==> src/rtl/booth_mul_ctrl_pkg.sv <==
// Shared definitions for the radix-2 Booth multiplier controller:
// operand/iteration count, counter width, state encoding, Booth pair
// constants and the strobe bundle driven towards the datapath.
package booth_mul_ctrl_pkg;

  localparam int unsigned N     = 16;
  localparam int unsigned CNT_W = 5;

  // {Q[0], Q[-1]} pairs that need an AddSub pass before the shift
  localparam logic [1:0] BOOTH_ADD = 2'b01;
  localparam logic [1:0] BOOTH_SUB = 2'b10;

  typedef enum logic [2:0] {
    S_IDLE   = 3'd0,
    S_WAIT_Q = 3'd1,
    S_EVAL   = 3'd2,
    S_ADD    = 3'd3,
    S_SUB    = 3'd4,
    S_SHIFT  = 3'd5,
    S_CHECK  = 3'd6,
    S_DONE   = 3'd7
  } state_e;

  // Datapath control strobes, one bit per register/unit action
  typedef struct packed {
    logic ld_m;
    logic ld_q;
    logic ld_a;
    logic clr_a;
    logic clr_ff;
    logic sft_a;
    logic sft_q;
    logic oper;
    logic ld_cnt;
    logic decr;
  } strobe_t;

  // Next state out of EVAL for a given {Q[0], Q[-1]} pair
  function automatic state_e booth_step(input logic [1:0] pair);
    state_e s;
    case (pair)
      BOOTH_SUB: s = S_SUB;
      BOOTH_ADD: s = S_ADD;
      default:   s = S_SHIFT;
    endcase
    return s;
  endfunction

endpackage

==> src/rtl/booth_mul_ctrl_if.sv <==
// Controller <-> datapath/scheduler signal bundle.
//   in_valid/in_ready   : operand word handshake on the shared data bus
//   out_valid/out_ready : product handshake towards the DCT scheduler
//   abort               : synchronous cancel
//   q0/qm1/eqz          : datapath status (Q[0], Q[-1], counter == 0)
//   ldM..decr           : datapath strobes; busy = controller not idle
// master = controller side, slave = datapath/scheduler side.
interface booth_mul_ctrl_if;

  logic in_valid;
  logic in_ready;
  logic out_valid;
  logic out_ready;
  logic abort;
  logic q0;
  logic qm1;
  logic eqz;
  logic ldM;
  logic ldQ;
  logic ldA;
  logic clrA;
  logic clrff;
  logic sftA;
  logic sftQ;
  logic oper;
  logic ldcnt;
  logic decr;
  logic busy;

  modport master (
    input  in_valid, out_ready, abort, q0, qm1, eqz,
    output in_ready, out_valid, ldM, ldQ, ldA, clrA, clrff,
           sftA, sftQ, oper, ldcnt, decr, busy
  );

  modport slave (
    output in_valid, out_ready, abort, q0, qm1, eqz,
    input  in_ready, out_valid, ldM, ldQ, ldA, clrA, clrff,
           sftA, sftQ, oper, ldcnt, decr, busy
  );

endinterface

==> src/rtl/booth_mul_ctrl_dec.sv <==
// Combinational state/input to strobe decoder for the Booth controller.
//   i_state      : current FSM state
//   i_rst        : reset level, suppresses the IDLE load strobes
//   i_in_valid   : operand word present
//   i_abort      : cancel request, silences every non-IDLE state
//   o_strb_c     : datapath strobes
//   o_in_ready_c, o_out_valid_c, o_busy_c : handshake/status outputs
module booth_mul_ctrl_dec
  import booth_mul_ctrl_pkg::*;
(
  input  state_e  i_state,
  input  logic    i_rst,
  input  logic    i_in_valid,
  input  logic    i_abort,
  output strobe_t o_strb_c,
  output logic    o_in_ready_c,
  output logic    o_out_valid_c,
  output logic    o_busy_c
);

  // Strobe decode: Moore from state, except the operand-load strobes in IDLE/WAIT_Q
  always_comb begin
    o_strb_c      = '0;
    o_in_ready_c  = 1'b0;
    o_out_valid_c = 1'b0;
    o_busy_c      = (i_state != S_IDLE);

    if (i_state == S_IDLE) begin
      // abort has no meaning here; reset keeps the M load from firing
      o_in_ready_c = 1'b1;
      if (i_in_valid && !i_rst) begin
        o_strb_c.ld_m   = 1'b1;
        o_strb_c.clr_a  = 1'b1;
        o_strb_c.clr_ff = 1'b1;
        o_strb_c.ld_cnt = 1'b1;
      end
    end else if (!i_abort) begin
      case (i_state)
        S_WAIT_Q: begin
          o_in_ready_c = 1'b1;
          if (i_in_valid) begin
            o_strb_c.ld_q = 1'b1;
          end
        end
        S_ADD: begin
          o_strb_c.ld_a = 1'b1;
        end
        S_SUB: begin
          o_strb_c.ld_a = 1'b1;
          o_strb_c.oper = 1'b1;
        end
        S_SHIFT: begin
          o_strb_c.sft_a = 1'b1;
          o_strb_c.sft_q = 1'b1;
          o_strb_c.decr  = 1'b1;
        end
        S_DONE: begin
          o_out_valid_c = 1'b1;
        end
        default: begin
        end
      endcase
    end
  end

endmodule

==> src/rtl/booth_mul_ctrl.sv <==
// Radix-2 Booth shift-add multiplier controller. Takes M then Q over the
// shared bus, runs N evaluate/add-sub/shift/check iterations against the
// external datapath (which updates on negedge clk) and presents the
// product with a valid/ready handshake.
//   clk  : controller clock, state updates on posedge
//   clr  : asynchronous active-high reset
//   bus  : handshake, status and strobe bundle (master side)
module booth_mul_ctrl
  import booth_mul_ctrl_pkg::*;
(
  input  logic                   clk,
  input  logic                   clr,
  booth_mul_ctrl_if.master       bus
);

  state_e  r_state;
  state_e  w_next;
  strobe_t w_strb;
  logic    w_in_ready;
  logic    w_out_valid;
  logic    w_busy;

  // State register
  always_ff @(posedge clk or posedge clr) begin
    if (clr) begin
      r_state <= S_IDLE;
    end else begin
      r_state <= w_next;
    end
  end

  // Next-state logic; abort outranks every transition outside IDLE
  always_comb begin
    w_next = r_state;
    if (r_state != S_IDLE && bus.abort) begin
      w_next = S_IDLE;
    end else begin
      case (r_state)
        S_IDLE:   if (bus.in_valid)  w_next = S_WAIT_Q;
        S_WAIT_Q: if (bus.in_valid)  w_next = S_EVAL;
        S_EVAL:   w_next = booth_step({bus.q0, bus.qm1});
        S_ADD:    w_next = S_SHIFT;
        S_SUB:    w_next = S_SHIFT;
        S_SHIFT:  w_next = S_CHECK;
        // eqz reflects the decrement made on the negedge inside SHIFT
        S_CHECK:  w_next = bus.eqz ? S_DONE : S_EVAL;
        S_DONE:   if (bus.out_ready) w_next = S_IDLE;
        default:  w_next = S_IDLE;
      endcase
    end
  end

  booth_mul_ctrl_dec u_dec (
    .i_state       (r_state),
    .i_rst         (clr),
    .i_in_valid    (bus.in_valid),
    .i_abort       (bus.abort),
    .o_strb_c      (w_strb),
    .o_in_ready_c  (w_in_ready),
    .o_out_valid_c (w_out_valid),
    .o_busy_c      (w_busy)
  );

  assign bus.in_ready  = w_in_ready;
  assign bus.out_valid = w_out_valid;
  assign bus.busy      = w_busy;
  assign bus.ldM       = w_strb.ld_m;
  assign bus.ldQ       = w_strb.ld_q;
  assign bus.ldA       = w_strb.ld_a;
  assign bus.clrA      = w_strb.clr_a;
  assign bus.clrff     = w_strb.clr_ff;
  assign bus.sftA      = w_strb.sft_a;
  assign bus.sftQ      = w_strb.sft_q;
  assign bus.oper      = w_strb.oper;
  assign bus.ldcnt     = w_strb.ld_cnt;
  assign bus.decr      = w_strb.decr;

endmodule

==> src/flat_wrapper.sv <==
// flat-port wrapper written by rule: the top's interface ports become plain ports
module booth_mul_ctrl_flat import booth_mul_ctrl_pkg::*;
  (clk, clr, bus_in_valid, bus_out_ready, bus_abort, bus_q0, bus_qm1, bus_eqz, bus_in_ready, bus_out_valid, bus_ldM, bus_ldQ, bus_ldA, bus_clrA, bus_clrff, bus_sftA, bus_sftQ, bus_oper, bus_ldcnt, bus_decr, bus_busy);
  booth_mul_ctrl_if bus_i ();
  input  logic clk;
  input  logic clr;
  input wire logic [$bits(bus_i.in_valid)-1:0] bus_in_valid;
  input wire logic [$bits(bus_i.out_ready)-1:0] bus_out_ready;
  input wire logic [$bits(bus_i.abort)-1:0] bus_abort;
  input wire logic [$bits(bus_i.q0)-1:0] bus_q0;
  input wire logic [$bits(bus_i.qm1)-1:0] bus_qm1;
  input wire logic [$bits(bus_i.eqz)-1:0] bus_eqz;
  output wire logic [$bits(bus_i.in_ready)-1:0] bus_in_ready;
  output wire logic [$bits(bus_i.out_valid)-1:0] bus_out_valid;
  output wire logic [$bits(bus_i.ldM)-1:0] bus_ldM;
  output wire logic [$bits(bus_i.ldQ)-1:0] bus_ldQ;
  output wire logic [$bits(bus_i.ldA)-1:0] bus_ldA;
  output wire logic [$bits(bus_i.clrA)-1:0] bus_clrA;
  output wire logic [$bits(bus_i.clrff)-1:0] bus_clrff;
  output wire logic [$bits(bus_i.sftA)-1:0] bus_sftA;
  output wire logic [$bits(bus_i.sftQ)-1:0] bus_sftQ;
  output wire logic [$bits(bus_i.oper)-1:0] bus_oper;
  output wire logic [$bits(bus_i.ldcnt)-1:0] bus_ldcnt;
  output wire logic [$bits(bus_i.decr)-1:0] bus_decr;
  output wire logic [$bits(bus_i.busy)-1:0] bus_busy;
  assign bus_i.in_valid = bus_in_valid;
  assign bus_i.out_ready = bus_out_ready;
  assign bus_i.abort = bus_abort;
  assign bus_i.q0 = bus_q0;
  assign bus_i.qm1 = bus_qm1;
  assign bus_i.eqz = bus_eqz;
  assign bus_in_ready = bus_i.in_ready;
  assign bus_out_valid = bus_i.out_valid;
  assign bus_ldM = bus_i.ldM;
  assign bus_ldQ = bus_i.ldQ;
  assign bus_ldA = bus_i.ldA;
  assign bus_clrA = bus_i.clrA;
  assign bus_clrff = bus_i.clrff;
  assign bus_sftA = bus_i.sftA;
  assign bus_sftQ = bus_i.sftQ;
  assign bus_oper = bus_i.oper;
  assign bus_ldcnt = bus_i.ldcnt;
  assign bus_decr = bus_i.decr;
  assign bus_busy = bus_i.busy;
  booth_mul_ctrl u_core (.clk(clk), .clr(clr), .bus(bus_i));
endmodule
==> config.mk <==
export PLATFORM = ihp-sg13g2
export DESIGN_NAME = booth_mul_ctrl_flat
export DESIGN_NICKNAME = d
export VERILOG_FILES = /design/src/rtl/booth_mul_ctrl_pkg.sv /design/src/rtl/booth_mul_ctrl_if.sv /design/src/rtl/booth_mul_ctrl_dec.sv /design/src/rtl/booth_mul_ctrl.sv /design/src/flat_wrapper.sv
export SDC_FILE = /design/constraint.sdc
export NUM_CORES = 1
export LEC_CHECK = 0
export ABC_AREA = 1
export BUFFER_PORTS_ARGS = -buffer_cell sg13g2_buf_2
export CORE_AREA = 18 18 81 84
export CTS_CLUSTER_SIZE = 5
export DETAILED_ROUTE_END_ITERATION = 16
export DIE_AREA = 0 0 99 102
export GPL_ROUTABILITY_DRIVEN = 0
export PLACE_DENSITY = 0.41
export SLEW_MARGIN = 40
export SYNTH_ARGS = -nofsm -noshare
export SYNTH_HDL_FRONTEND = slang
export SYNTH_HIERARCHICAL = 1
export SYNTH_SLANG_ARGS = --single-unit
==> constraint.sdc <==
create_clock -name clk -period 0.8 [get_ports clk]
set_input_delay 0.08 -clock clk [delete_from_list [all_inputs] [get_ports clk]]
set_output_delay 0.08 -clock clk [all_outputs]
set_load 0.02 [all_outputs]
==> results.ini, run 1 <==
[outcome]
status=finished, violations left
failed_checks=setup timing

[pwr]
netSwitchingFraction_pct=37.5
power_leakage_nw=183
intPower_mw=1.08
power_frac_comb_pct=72.4
power.density_nw_per_um2=1410
p_clk_share_pct=7.1
pwr-share-seq_pct=20.5
total_power_mw=1.74
p_switching_mw=0.652
ir_drop_mv=5.30

[clocking]
clock-sinks=3
cts_buffers=3
clockBufferDepth=2
clk_pin_slew_worst_paths_ns=0.03
root_buffer=buf_2
htreeDepth=1
cts_tree=built
insertion_delay_ns=0.13

[job]
cap_violations=0

[timing]
rsz0062_at_grt=true
finalSetupTns_ns=-0.751
clock_skew_ns=0.000338
post-route-period-util_pct=110
worst_pin_slew_ns=0.190
hold_violations=0
drv_fanout=0
setup_violations=14
setup_ws_ns=-0.0807
clock.fmax_ghz=1.14
max_slew_margin_pct=92.4
period_minus_slack_ns=0.881
slew_viol_final=0

[layout]
layout.nets=111
top_register=u_core/r_state
fin_area_um2=1230
largest_register_ffs=3
top_regs=u_core/r_state: 3 flops
area_delta_synth_final_pct=79.8
antenna_cells=0
drive_above_1_share_pct=52.0
fill_cells=289

[global_route]
antenna_found_initial=0
grt_pass1_wl_mm=2.80
track_usage_pct=2.50
grt_pass1_vias=485
grt_max_degree=5
grt.overflow.total=0

[floorplanning]
io_pins=21
rows=17
die_area_um2=10100
chipWidth_um=99
core_area_um2=4010
tap_cells=0
die_y_um=102
floorplan.initialDensity_pct=17.1

[drt]
wl_per_cell_um=17.3
ant_nets=0
drtIter0Drc=18
via_per_inst=4.42
drt-pass1-iter-count=4
drcViolationCount=0
wirelength_mm=1.77
vias=451

[worst_setup_path]
crit_arrival_ns=0.80
crit_top_cell=buf_8
cp.buffers_inverters=4
required_ns=0.72
slowest_stage=dfrbpq_2
endpoint_kind=output pin
cpPeakStageDelay_ns=0.20
start_kind=flop
path_class=reg2out
worstPathCellList=buf_8, buf_8, inv_4, nor2_2, and2_2, buf_8
path_delay_family=buffers and inverters
cp_max_fo=3

[synthesis]
ys_seq_area_share_pct=21.5
syn_area_per_cell_um2=9.77
netlist_area_um2=684
synth-seq-cells=3
synthCells=70
syn-num-nets=78
yosysWarningCount=5
synth.distinct_cells=17

[place]
place_area_um2=873
dp.final_hpwl_mm=1.39
portBuffers=20

[min_path]
hp-class=in2async

[per-layer routing]
layer | up-vias | GRT usage (%) | routed length, um
Metal4 | 0 | 0 | 23
Metal2 | 177 | 7.85 | 1230
Metal1 | 272 | - | -
Metal5 | - | 0 | 0
Metal3 | 2 | 2.71 | 511
[logic make-up after synthesis]
logic type | Yosys count | synth area share [%]
buffers and inverters | 17 | 16.2
AO/OA/AOI/OAI | 3 | 3.98
flip-flops | 3 | 21.5
AND/OR/NAND/NOR | 47 | 58.4
[stage by stage]
| stage | setup slack (ns) | hold WS (ns) | instances | util, % |
|---|---|---|---|---|
| after floorplan | 0.0159 | 0.219 | 70 | - |
| after CTS | -0.0854 | 0.202 | 100 | 27.3 |
| after global placement | -0.0503 | 0.344 | 91 | 21.8 |
| after global routing | -0.130 | 0.216 | 102 | 30.7 |
| after detailed placement | -0.00699 | 0.342 | 91 | 21.8 |
| final | -0.0807 | 0.199 | 102 | 30.7 |
[worst reg2reg max path: stages, from the launching register on]
cell	delay, ns
dfrbpq_2	0.20
buf_8	0.08
nand2_2	0.05
o21ai_1	0.18
buf_1	0.12
nand2_1	0.05
nand2_1	0.03
nand2_1	0.04
[timing repair]
action                     in CTS  in global routing
hold endpoints to repair        0                  0
gates resized for setup        20                 12
pin swaps                       5                  5
cloned                          0                  0
setup buffers                   5                  2
setup endpoints to repair      15                 16
hold buffers                    0                  0
[final timing paths]
| path | from | slack, ns | depth (start not counted) | end |
|---|---|---|---|---|
| max | u_core/r_state[0]$_DFFE_PP0P_ | -0.08 | 6 | bus_sftA |
| min | clr | 0.20 | 2 | u_core/r_state[2]$_DFFE_PP0P_ |
| max reg2reg | u_core/r_state[1]$_DFFE_PP0P_ | -0.06 | 7 | u_core/r_state[1]$_DFFE_PP0P_ |
| min reg2reg | u_core/r_state[1]$_DFFE_PP0P_ | 0.41 | 3 | u_core/r_state[1]$_DFFE_PP0P_ |
| max in group asynchronous | clr | 0.58 | 2 | u_core/r_state[1]$_DFFE_PP0P_ |
| min in group clk | bus_abort | 0.27 | 6 | u_core/r_state[1]$_DFFE_PP0P_ |
[area by class of cell]
class | instances | area, um^2 | share of cell area (%)
Sequential cell | 3 | 152 | 12.4
Multi-Input combinational cell | 50 | 439 | 35.7
Clock inverter | 1 | 5.44 | 0.442
Clock buffer | 3 | 27.2 | 2.21
Inverter | 12 | 83.5 | 6.78
Timing Repair Buffer | 33 | 523 | 42.5
[cell usage after synthesis]
cell type   n  area (um^2)
and2_1      1         9.07
buf_1       5         36.3
a21oi_1     2         18.1
inv_4       1         10.9
nand2_2     3         32.7
nand3b_1    2         25.4
o21ai_1     1         9.07
nand2b_1    1         9.07
dfrbpq_1    3          147
nor3_1      1         9.07
nand2_1    23          167
inv_2       2         14.5
nand3_1     2         18.1
inv_1       9         49.0
nor2b_2     1         12.7
nor2_2      6         65.3
nor2_1      7         50.8
[cells in the final DEF, fill, tap and decap left out]
| cell type | count |
|---|---|
| dfrbpq_2 | 3 |
| nand2_1 | 22 |
| inv_1 | 7 |
| o21ai_1 | 1 |
| nor2_2 | 6 |
| nor2_1 | 7 |
| nand3_1 | 2 |
| buf_1 | 5 |
| buf_8 | 16 |
| a21oi_1 | 2 |
| nand2_2 | 4 |
| inv_4 | 2 |
| nor2b_2 | 1 |
| inv_2 | 4 |
| nor3_2 | 1 |
| nand2b_1 | 1 |
| buf_2 | 15 |
| nand3b_1 | 2 |
| and2_2 | 1 |
[power groups by stage]
stage | combinational, mW | sequential (mW) | clock, mW
after floorplan | 0.473 | 0.373 | 0
after global placement | 0.761 | 0.346 | 0
after detailed placement | 0.753 | 0.342 | 0
after CTS | 1.03 | 0.345 | 0.127
after global routing | 1.37 | 0.362 | 0.137
final | 1.26 | 0.356 | 0.124
No activity file was read; power rests on OpenSTA's default activity.
==> run 2: changes to the inputs <==
--- a/config.mk
+++ b/config.mk
@@ -5,14 +5,13 @@
 export SDC_FILE = /design/constraint.sdc
 export NUM_CORES = 1
 export LEC_CHECK = 0
-export ABC_AREA = 1
 export BUFFER_PORTS_ARGS = -buffer_cell sg13g2_buf_2
 export CORE_AREA = 18 18 81 84
 export CTS_CLUSTER_SIZE = 5
 export DETAILED_ROUTE_END_ITERATION = 16
 export DIE_AREA = 0 0 99 102
 export GPL_ROUTABILITY_DRIVEN = 0
-export PLACE_DENSITY = 0.41
+export PLACE_DENSITY = 0.37
 export SLEW_MARGIN = 40
 export SYNTH_ARGS = -nofsm -noshare
 export SYNTH_HDL_FRONTEND = slang
==> results.ini, run 2 <==
[outcome]
status=finished, violations left  ; unchanged
failed_checks=setup timing  ; unchanged

[pwr]
power.density_nw_per_um2=1060  ; was 1410 nW/um^2
power_leakage_nw=191  ; was 183 nW
ir_drop_mv=4.23  ; was 5.30 mV

[layout]
drive_above_1_share_pct=55.3  ; was 52.0%
top_regs=u_core/r_state: 3 flops  ; unchanged
stdcell_count=85  ; was 102
mostFrequentLayoutCells=buf_2, buf_1, buf_8  ; was nand2_1, buf_8, buf_2
final_common_cell=buf_2  ; was nand2_1
largest_register_ffs=3  ; unchanged
area_delta_synth_final_pct=83.8  ; was 79.8%
antenna_cells=0  ; unchanged
layout.nets=94  ; was 111
top_register=u_core/r_state  ; unchanged

[clocking]
cts_tree=built  ; unchanged
clk_pin_slew_worst_paths_ns=0.03  ; about the same
clockBufferDepth=2  ; unchanged
clock-sinks=3  ; unchanged
ctsHoldBuffers=0  ; unchanged
root_buffer=buf_2  ; unchanged
htreeDepth=1  ; unchanged
insertion_delay_ns=0.13  ; about the same
cts_buffers=3  ; unchanged

[floorplanning]
core_area_um2=4010  ; unchanged
floorplan.initialDensity_pct=14.0  ; was 17.1%
die_area_um2=10100  ; unchanged
rows=17  ; unchanged
chipWidth_um=99  ; unchanged
tap_cells=0  ; unchanged
die_y_um=102  ; unchanged
io_pins=21  ; unchanged

[synthesis]
yosysTopAreaCellShare_pct=26.2  ; was 24.4%
synth-seq-cells=3  ; unchanged
ys_seq_area_share_pct=26.2  ; was 21.5%
yosysWarningCount=5  ; unchanged
syn_area_per_cell_um2=11.0  ; was 9.77 um^2
synth.distinct_cells=19  ; was 17
synthTopCellsByArea=dfrbpq_1, nor2_1, a21oi_1, buf_1, nand2_1  ; was nand2_1, dfrbpq_1, nor2_2, nor2_1, inv_1
syn-num-nets=59  ; was 78
netlist_area_um2=561  ; was 684 um^2
synthFlopType=dfrbpq_1  ; unchanged
synth_most_common_cell=nor2_1  ; was nand2_1
synthCells=51  ; was 70
yosys.area.top_type=dfrbpq_1  ; was nand2_1
synth.top_cells.by_count=nor2_1, a21oi_1, buf_1, nand2_1  ; was nand2_1, inv_1, nor2_1, nor2_2, buf_1

[worst_setup_path]
start_kind=flop  ; unchanged
r2r_slack_ns=-0.08  ; was -0.06 ns
path_class=reg2reg  ; was reg2out
critPathLaunch=u_core/r_state[2]$_DFFE_PP0P_  ; was u_core/r_state[0]$_DFFE_PP0P_
r2r-end=u_core/r_state[1]$_DFFE_PP0P_  ; unchanged
r2r-start=u_core/r_state[2]$_DFFE_PP0P_  ; was u_core/r_state[1]$_DFFE_PP0P_
crit_arrival_ns=0.89  ; was 0.80 ns
cp_max_fo=5  ; was 3
endpoint_kind=flop  ; was output pin
reg2regPathDepth=6  ; was 7
required_ns=0.82  ; was 0.72 ns
critPathCapture=u_core/r_state[1]$_DFFE_PP0P_  ; was bus_sftA

[drt]
ant_nets=0  ; unchanged
drtIter0Drc=15  ; was 18
drt-pass1-iter-count=4  ; unchanged
wl_per_cell_um=20.5  ; was 17.3 um
wirelength_mm=1.74  ; was 1.77 mm
drcViolationCount=0  ; unchanged
vias=413  ; was 451
via_per_inst=4.86  ; was 4.42

[timing]
slew_viol_final=0  ; unchanged
clock.fmax_ghz=1.14  ; about the same
hold_violations=0  ; unchanged
clock_skew_ns=0.000631  ; was 0.000338 ns
period_minus_slack_ns=0.878  ; was 0.881 ns
rsz0062_at_grt=true  ; unchanged
post-route-period-util_pct=110  ; about the same
setup_ws_ns=-0.0777  ; was -0.0807 ns
max_slew_margin_pct=93.7  ; was 92.4%
setup_violations=13  ; was 14
drv_fanout=0  ; unchanged
worst_pin_slew_ns=0.158  ; was 0.190 ns

[global_route]
antenna_found_initial=0  ; unchanged
grt_pass1_vias=398  ; was 485
grt.overflow.total=0  ; unchanged
track_usage_pct=2.34  ; was 2.50%
grt_max_degree=9  ; was 5
grt_pass1_wl_mm=2.47  ; was 2.80 mm

[place]
post-place-cells=72  ; was 91
portBuffers=20  ; unchanged
dp_slack_ns=0.0441  ; was -0.00699 ns

[job]
cap_violations=0  ; unchanged

[min_path]
hp-class=in2reg  ; was in2async

[run 2: changes by cell type after synthesis, sizes merged, moves of 2 or more]
cell | previous run | this run
inv | 12 | 4
nor2 | 13 | 8
nand2b | 1 | 4
nand2 | 26 | 5
nor3 | 1 | 4
nand3b | 2 | 0
nor2b | 1 | 3
nor4 | 0 | 2
a21oi | 2 | 5
[run 2: kinds of logic (layout without fill, tap and decap cells)]
group | count (synthesis) | count (layout) | synth area share [%]
and+or+nand+nor | 31 | 31 | 49.8
buffers and inverters | 9 | 43 | 10.4
AOI/OAI and AO/OA | 8 | 8 | 13.6
DFF | 3 | 3 | 26.2
[run 2: repair_timing]
| item | in CTS | in global routing |
|---|---|---|
| gates cloned | 0 | 0 |
| setup buffers | 7 | 4 |
| endpoints found under the setup margin | 11 | 16 |
| gates resized for setup | 3 | 20 |
| pin swaps | 4 | 8 |
[run 2: power breakdown]
part           internal (mW)  total, mW  switching (mW)
Sequential             0.272      0.307          0.0355
Combinational          0.350      0.668           0.318
Clock                 0.0766      0.120          0.0431
Total                  0.698       1.10           0.397
[run 2: worst min-delay path by stage]
stage | to | slack [ns] | from | cells after the start
floorplan | u_core/r_state[2]$_DFFE_PP0P_ | 0.14 | bus_abort | 1
global placement | u_core/r_state[2]$_DFFE_PP0P_ | 0.29 | bus_abort | 2
detailed placement | u_core/r_state[2]$_DFFE_PP0P_ | 0.29 | bus_abort | 2
CTS | u_core/r_state[2]$_DFFE_PP0P_ | 0.16 | bus_abort | 2
global route | u_core/r_state[2]$_DFFE_PP0P_ | 0.18 | bus_abort | 2
finish | u_core/r_state[2]$_DFFE_PP0P_ | 0.17 | bus_abort | 2
[run 2: critical path, stage by stage, from the launching register on]
cell      delay, ns
dfrbpq_2       0.21
buf_1          0.08
buf_2          0.09
buf_8          0.08
o21ai_1        0.07
nor3_1         0.13
a21o_1         0.10
[run 2: routing by layer]
layer	GRT usage (%)	up-vias	routed length [um]
Metal1	-	235	-
Metal2	6.86	174	1180
Metal5	0	-	0
Metal3	2.90	4	546
Metal4	0	0	20
[run 2: area by class of cell]
| type | count | area [um^2] |
|---|---|---|
| inverters | 4 | 21.8 |
| flip-flops and latches | 3 | 152 |
| clock buffers | 3 | 27.2 |
| multi-input cells | 39 | 423 |
| fillers | 297 | 2980 |
| clock inverters | 1 | 5.44 |
| repair buffers | 35 | 401 |
[run 2: metrics by stage]
step / util [%] / hold WS, ns / setup TNS (ns) / power [mW] / cell area [um^2]
final: 25.7 / 0.174 / -0.418 / 1.10 / 1030
after floorplan: - / 0.139 / -0.484 / 0.573 / 577
after global routing: 25.7 / 0.180 / -1.21 / 1.18 / 1030
after CTS: 21.7 / 0.160 / -0.322 / 0.937 / 869
after detailed placement: 19.0 / 0.294 / 0 / 0.743 / 762
after global placement: 19.0 / 0.292 / 0 / 0.745 / 762
==> run 3: changes to the inputs <==
--- a/config.mk
+++ b/config.mk
@@ -11,6 +11,7 @@
 export DETAILED_ROUTE_END_ITERATION = 16
 export DIE_AREA = 0 0 99 102
 export GPL_ROUTABILITY_DRIVEN = 0
+export MAX_ROUTING_LAYER = Metal4
 export PLACE_DENSITY = 0.37
 export SLEW_MARGIN = 40
 export SYNTH_ARGS = -nofsm -noshare
==> results.ini, run 3 (synthesis results as in run 2) <==
[outcome]
status=finished, violations left  ; unchanged
failed_checks=setup timing  ; unchanged

[layout]
drive_above_1_share_pct=55.3  ; unchanged
fin_util_pct=25.7  ; unchanged
final_common_cell=buf_2  ; unchanged
largest_register_ffs=3  ; unchanged
top_regs=u_core/r_state: 3 flops  ; unchanged
top_register=u_core/r_state  ; unchanged
fill_cells=297  ; unchanged
layout.nets=94  ; unchanged
area_delta_synth_final_pct=83.8  ; unchanged
mostFrequentLayoutCells=buf_2, buf_1, buf_8  ; unchanged
antenna_cells=0  ; unchanged

[drt]
ant_nets=0  ; unchanged
drt-pass1-iter-count=3  ; was 4
wirelength_mm=1.74  ; unchanged
wl_per_cell_um=20.5  ; unchanged
vias=412  ; was 413
wl_metal2_mm=1.19  ; was 1.18 mm
metal3_length_um=544  ; was 546 um
drcViolationCount=0  ; unchanged
drtIter0Drc=16  ; was 15
wl_metal4_um=12  ; was 20 um
via_per_inst=4.85  ; was 4.86

[timing]
post-route-period-util_pct=109  ; was 110%
rsz0062_at_grt=true  ; unchanged
period_minus_slack_ns=0.875  ; was 0.878 ns
setup_violations=13  ; unchanged
clock.fmax_ghz=1.14  ; about the same
drv_fanout=0  ; unchanged
max_slew_margin_pct=93.1  ; was 93.7%
clock_skew_ns=0.000730  ; was 0.000631 ns
slew_viol_final=0  ; unchanged
worst_pin_slew_ns=0.174  ; was 0.158 ns
hold_violations=0  ; unchanged
setup_ws_ns=-0.0746  ; was -0.0777 ns

[floorplanning]
rows=17  ; unchanged
floorplan.initialDensity_pct=14.0  ; unchanged
die_area_um2=10100  ; unchanged
chipWidth_um=99  ; unchanged
die_y_um=102  ; unchanged
core_area_um2=4010  ; unchanged
io_pins=21  ; unchanged
tap_cells=0  ; unchanged

[job]
cap_violations=0  ; unchanged

[pwr]
ir_drop_mv=4.23  ; about the same
power.density_nw_per_um2=1060  ; about the same
total_power_mw=1.10  ; about the same
power_leakage_nw=191  ; unchanged

[clocking]
cts_tree=built  ; unchanged
clockBufferDepth=2  ; unchanged
clock-sinks=3  ; unchanged
cts_buffers=3  ; unchanged
insertion_delay_ns=0.13  ; about the same
htreeDepth=1  ; unchanged
clk_pin_slew_worst_paths_ns=0.03  ; about the same
root_buffer=buf_2  ; unchanged

[global_route]
grt_max_degree=9  ; unchanged
track_usage_pct=3.23  ; was 2.34%
antenna_found_initial=0  ; unchanged
grt.overflow.total=0  ; unchanged
grt_pass1_vias=401  ; was 398
grt_pass1_wl_mm=2.47  ; unchanged

[place]
portBuffers=20  ; unchanged

[min_path]
hp-class=in2reg  ; unchanged

[worst_setup_path]
crit_arrival_ns=0.89  ; about the same
r2r_slack_ns=-0.07  ; was -0.08 ns
start_kind=flop  ; unchanged
endpoint_kind=flop  ; unchanged
path_class=reg2reg  ; unchanged
cp_max_fo=5  ; unchanged
required_ns=0.82  ; about the same

==> run 3: timing repair <==
item | 4_1_cts | 5_1_grt
pin swaps | 4 | 8
hold buffers | 0 | 0
cloned | 0 | 0
resized for setup | 3 | 20
setup buffers | 7 | 4
setup endpoints to repair | 11 | 16
==> run 3: power by group <==
| group | switching (mW) | internal (mW) | total [mW] |
|---|---|---|---|
| Combinational | 0.320 | 0.350 | 0.670 |
| Clock | 0.0432 | 0.0766 | 0.120 |
| Sequential | 0.0358 | 0.272 | 0.307 |
| Total | 0.399 | 0.698 | 1.10 |
==> run 3: area by class of cell <==
cell class / instances / area [um^2] / area share (%)
multi-input combinational: 39 / 423 / 41.0
sequential: 3 / 152 / 14.8
clock buffer: 3 / 27.2 / 2.64
clock inverter: 1 / 5.44 / 0.528
timing repair buffer: 35 / 401 / 38.9
inverter: 4 / 21.8 / 2.11
==> run 3: worst paths after layout <==
path	from	end	cells past startpoint
worst min register to register	u_core/r_state[1]$_DFFE_PP0P_	u_core/r_state[2]$_DFFE_PP0P_	3
max in group asynchronous	clr	u_core/r_state[2]$_DFFE_PP0P_	2
min in group asynchronous	clr	u_core/r_state[0]$_DFFE_PP0P_	2
worst max register to register	u_core/r_state[2]$_DFFE_PP0P_	u_core/r_state[1]$_DFFE_PP0P_	6
worst max-delay path	u_core/r_state[2]$_DFFE_PP0P_	u_core/r_state[1]$_DFFE_PP0P_	6
worst min-delay path	bus_abort	u_core/r_state[2]$_DFFE_PP0P_	2
==> run 3: routing by layer <==
layer   global-route usage (%)  vias up  part of all wire, %
Metal1                       -      235                    -
Metal2                    6.86      173                   68
Metal3                    2.90        4                   31
Metal4                       0        0                 0.69
Metal5                       -        -                    0
==> run 3: per-stage QoR <==
stage | TNS, ns | setup WS [ns] | cell area, um^2 | std cells | hold slack, ns
2_1_floorplan | -0.484 | -0.102 | 577 | 51 | 0.139
3_5_place_dp | 0 | 0.0441 | 762 | 72 | 0.294
4_1_cts | -0.322 | -0.0369 | 869 | 83 | 0.160
5_1_grt | -1.21 | -0.143 | 1030 | 85 | 0.180
3_3_place_gp | 0 | 0.0460 | 762 | 72 | 0.292
6_report | -0.412 | -0.0746 | 1030 | 85 | 0.174
==> run 3: worst max-delay path, cell delays in order (launching register included) <==
cell and delay [ns]:
dfrbpq_2 0.21, buf_1 0.08, buf_2 0.09, buf_8 0.08, o21ai_1 0.07, nor3_1 0.13, a21o_1 0.10
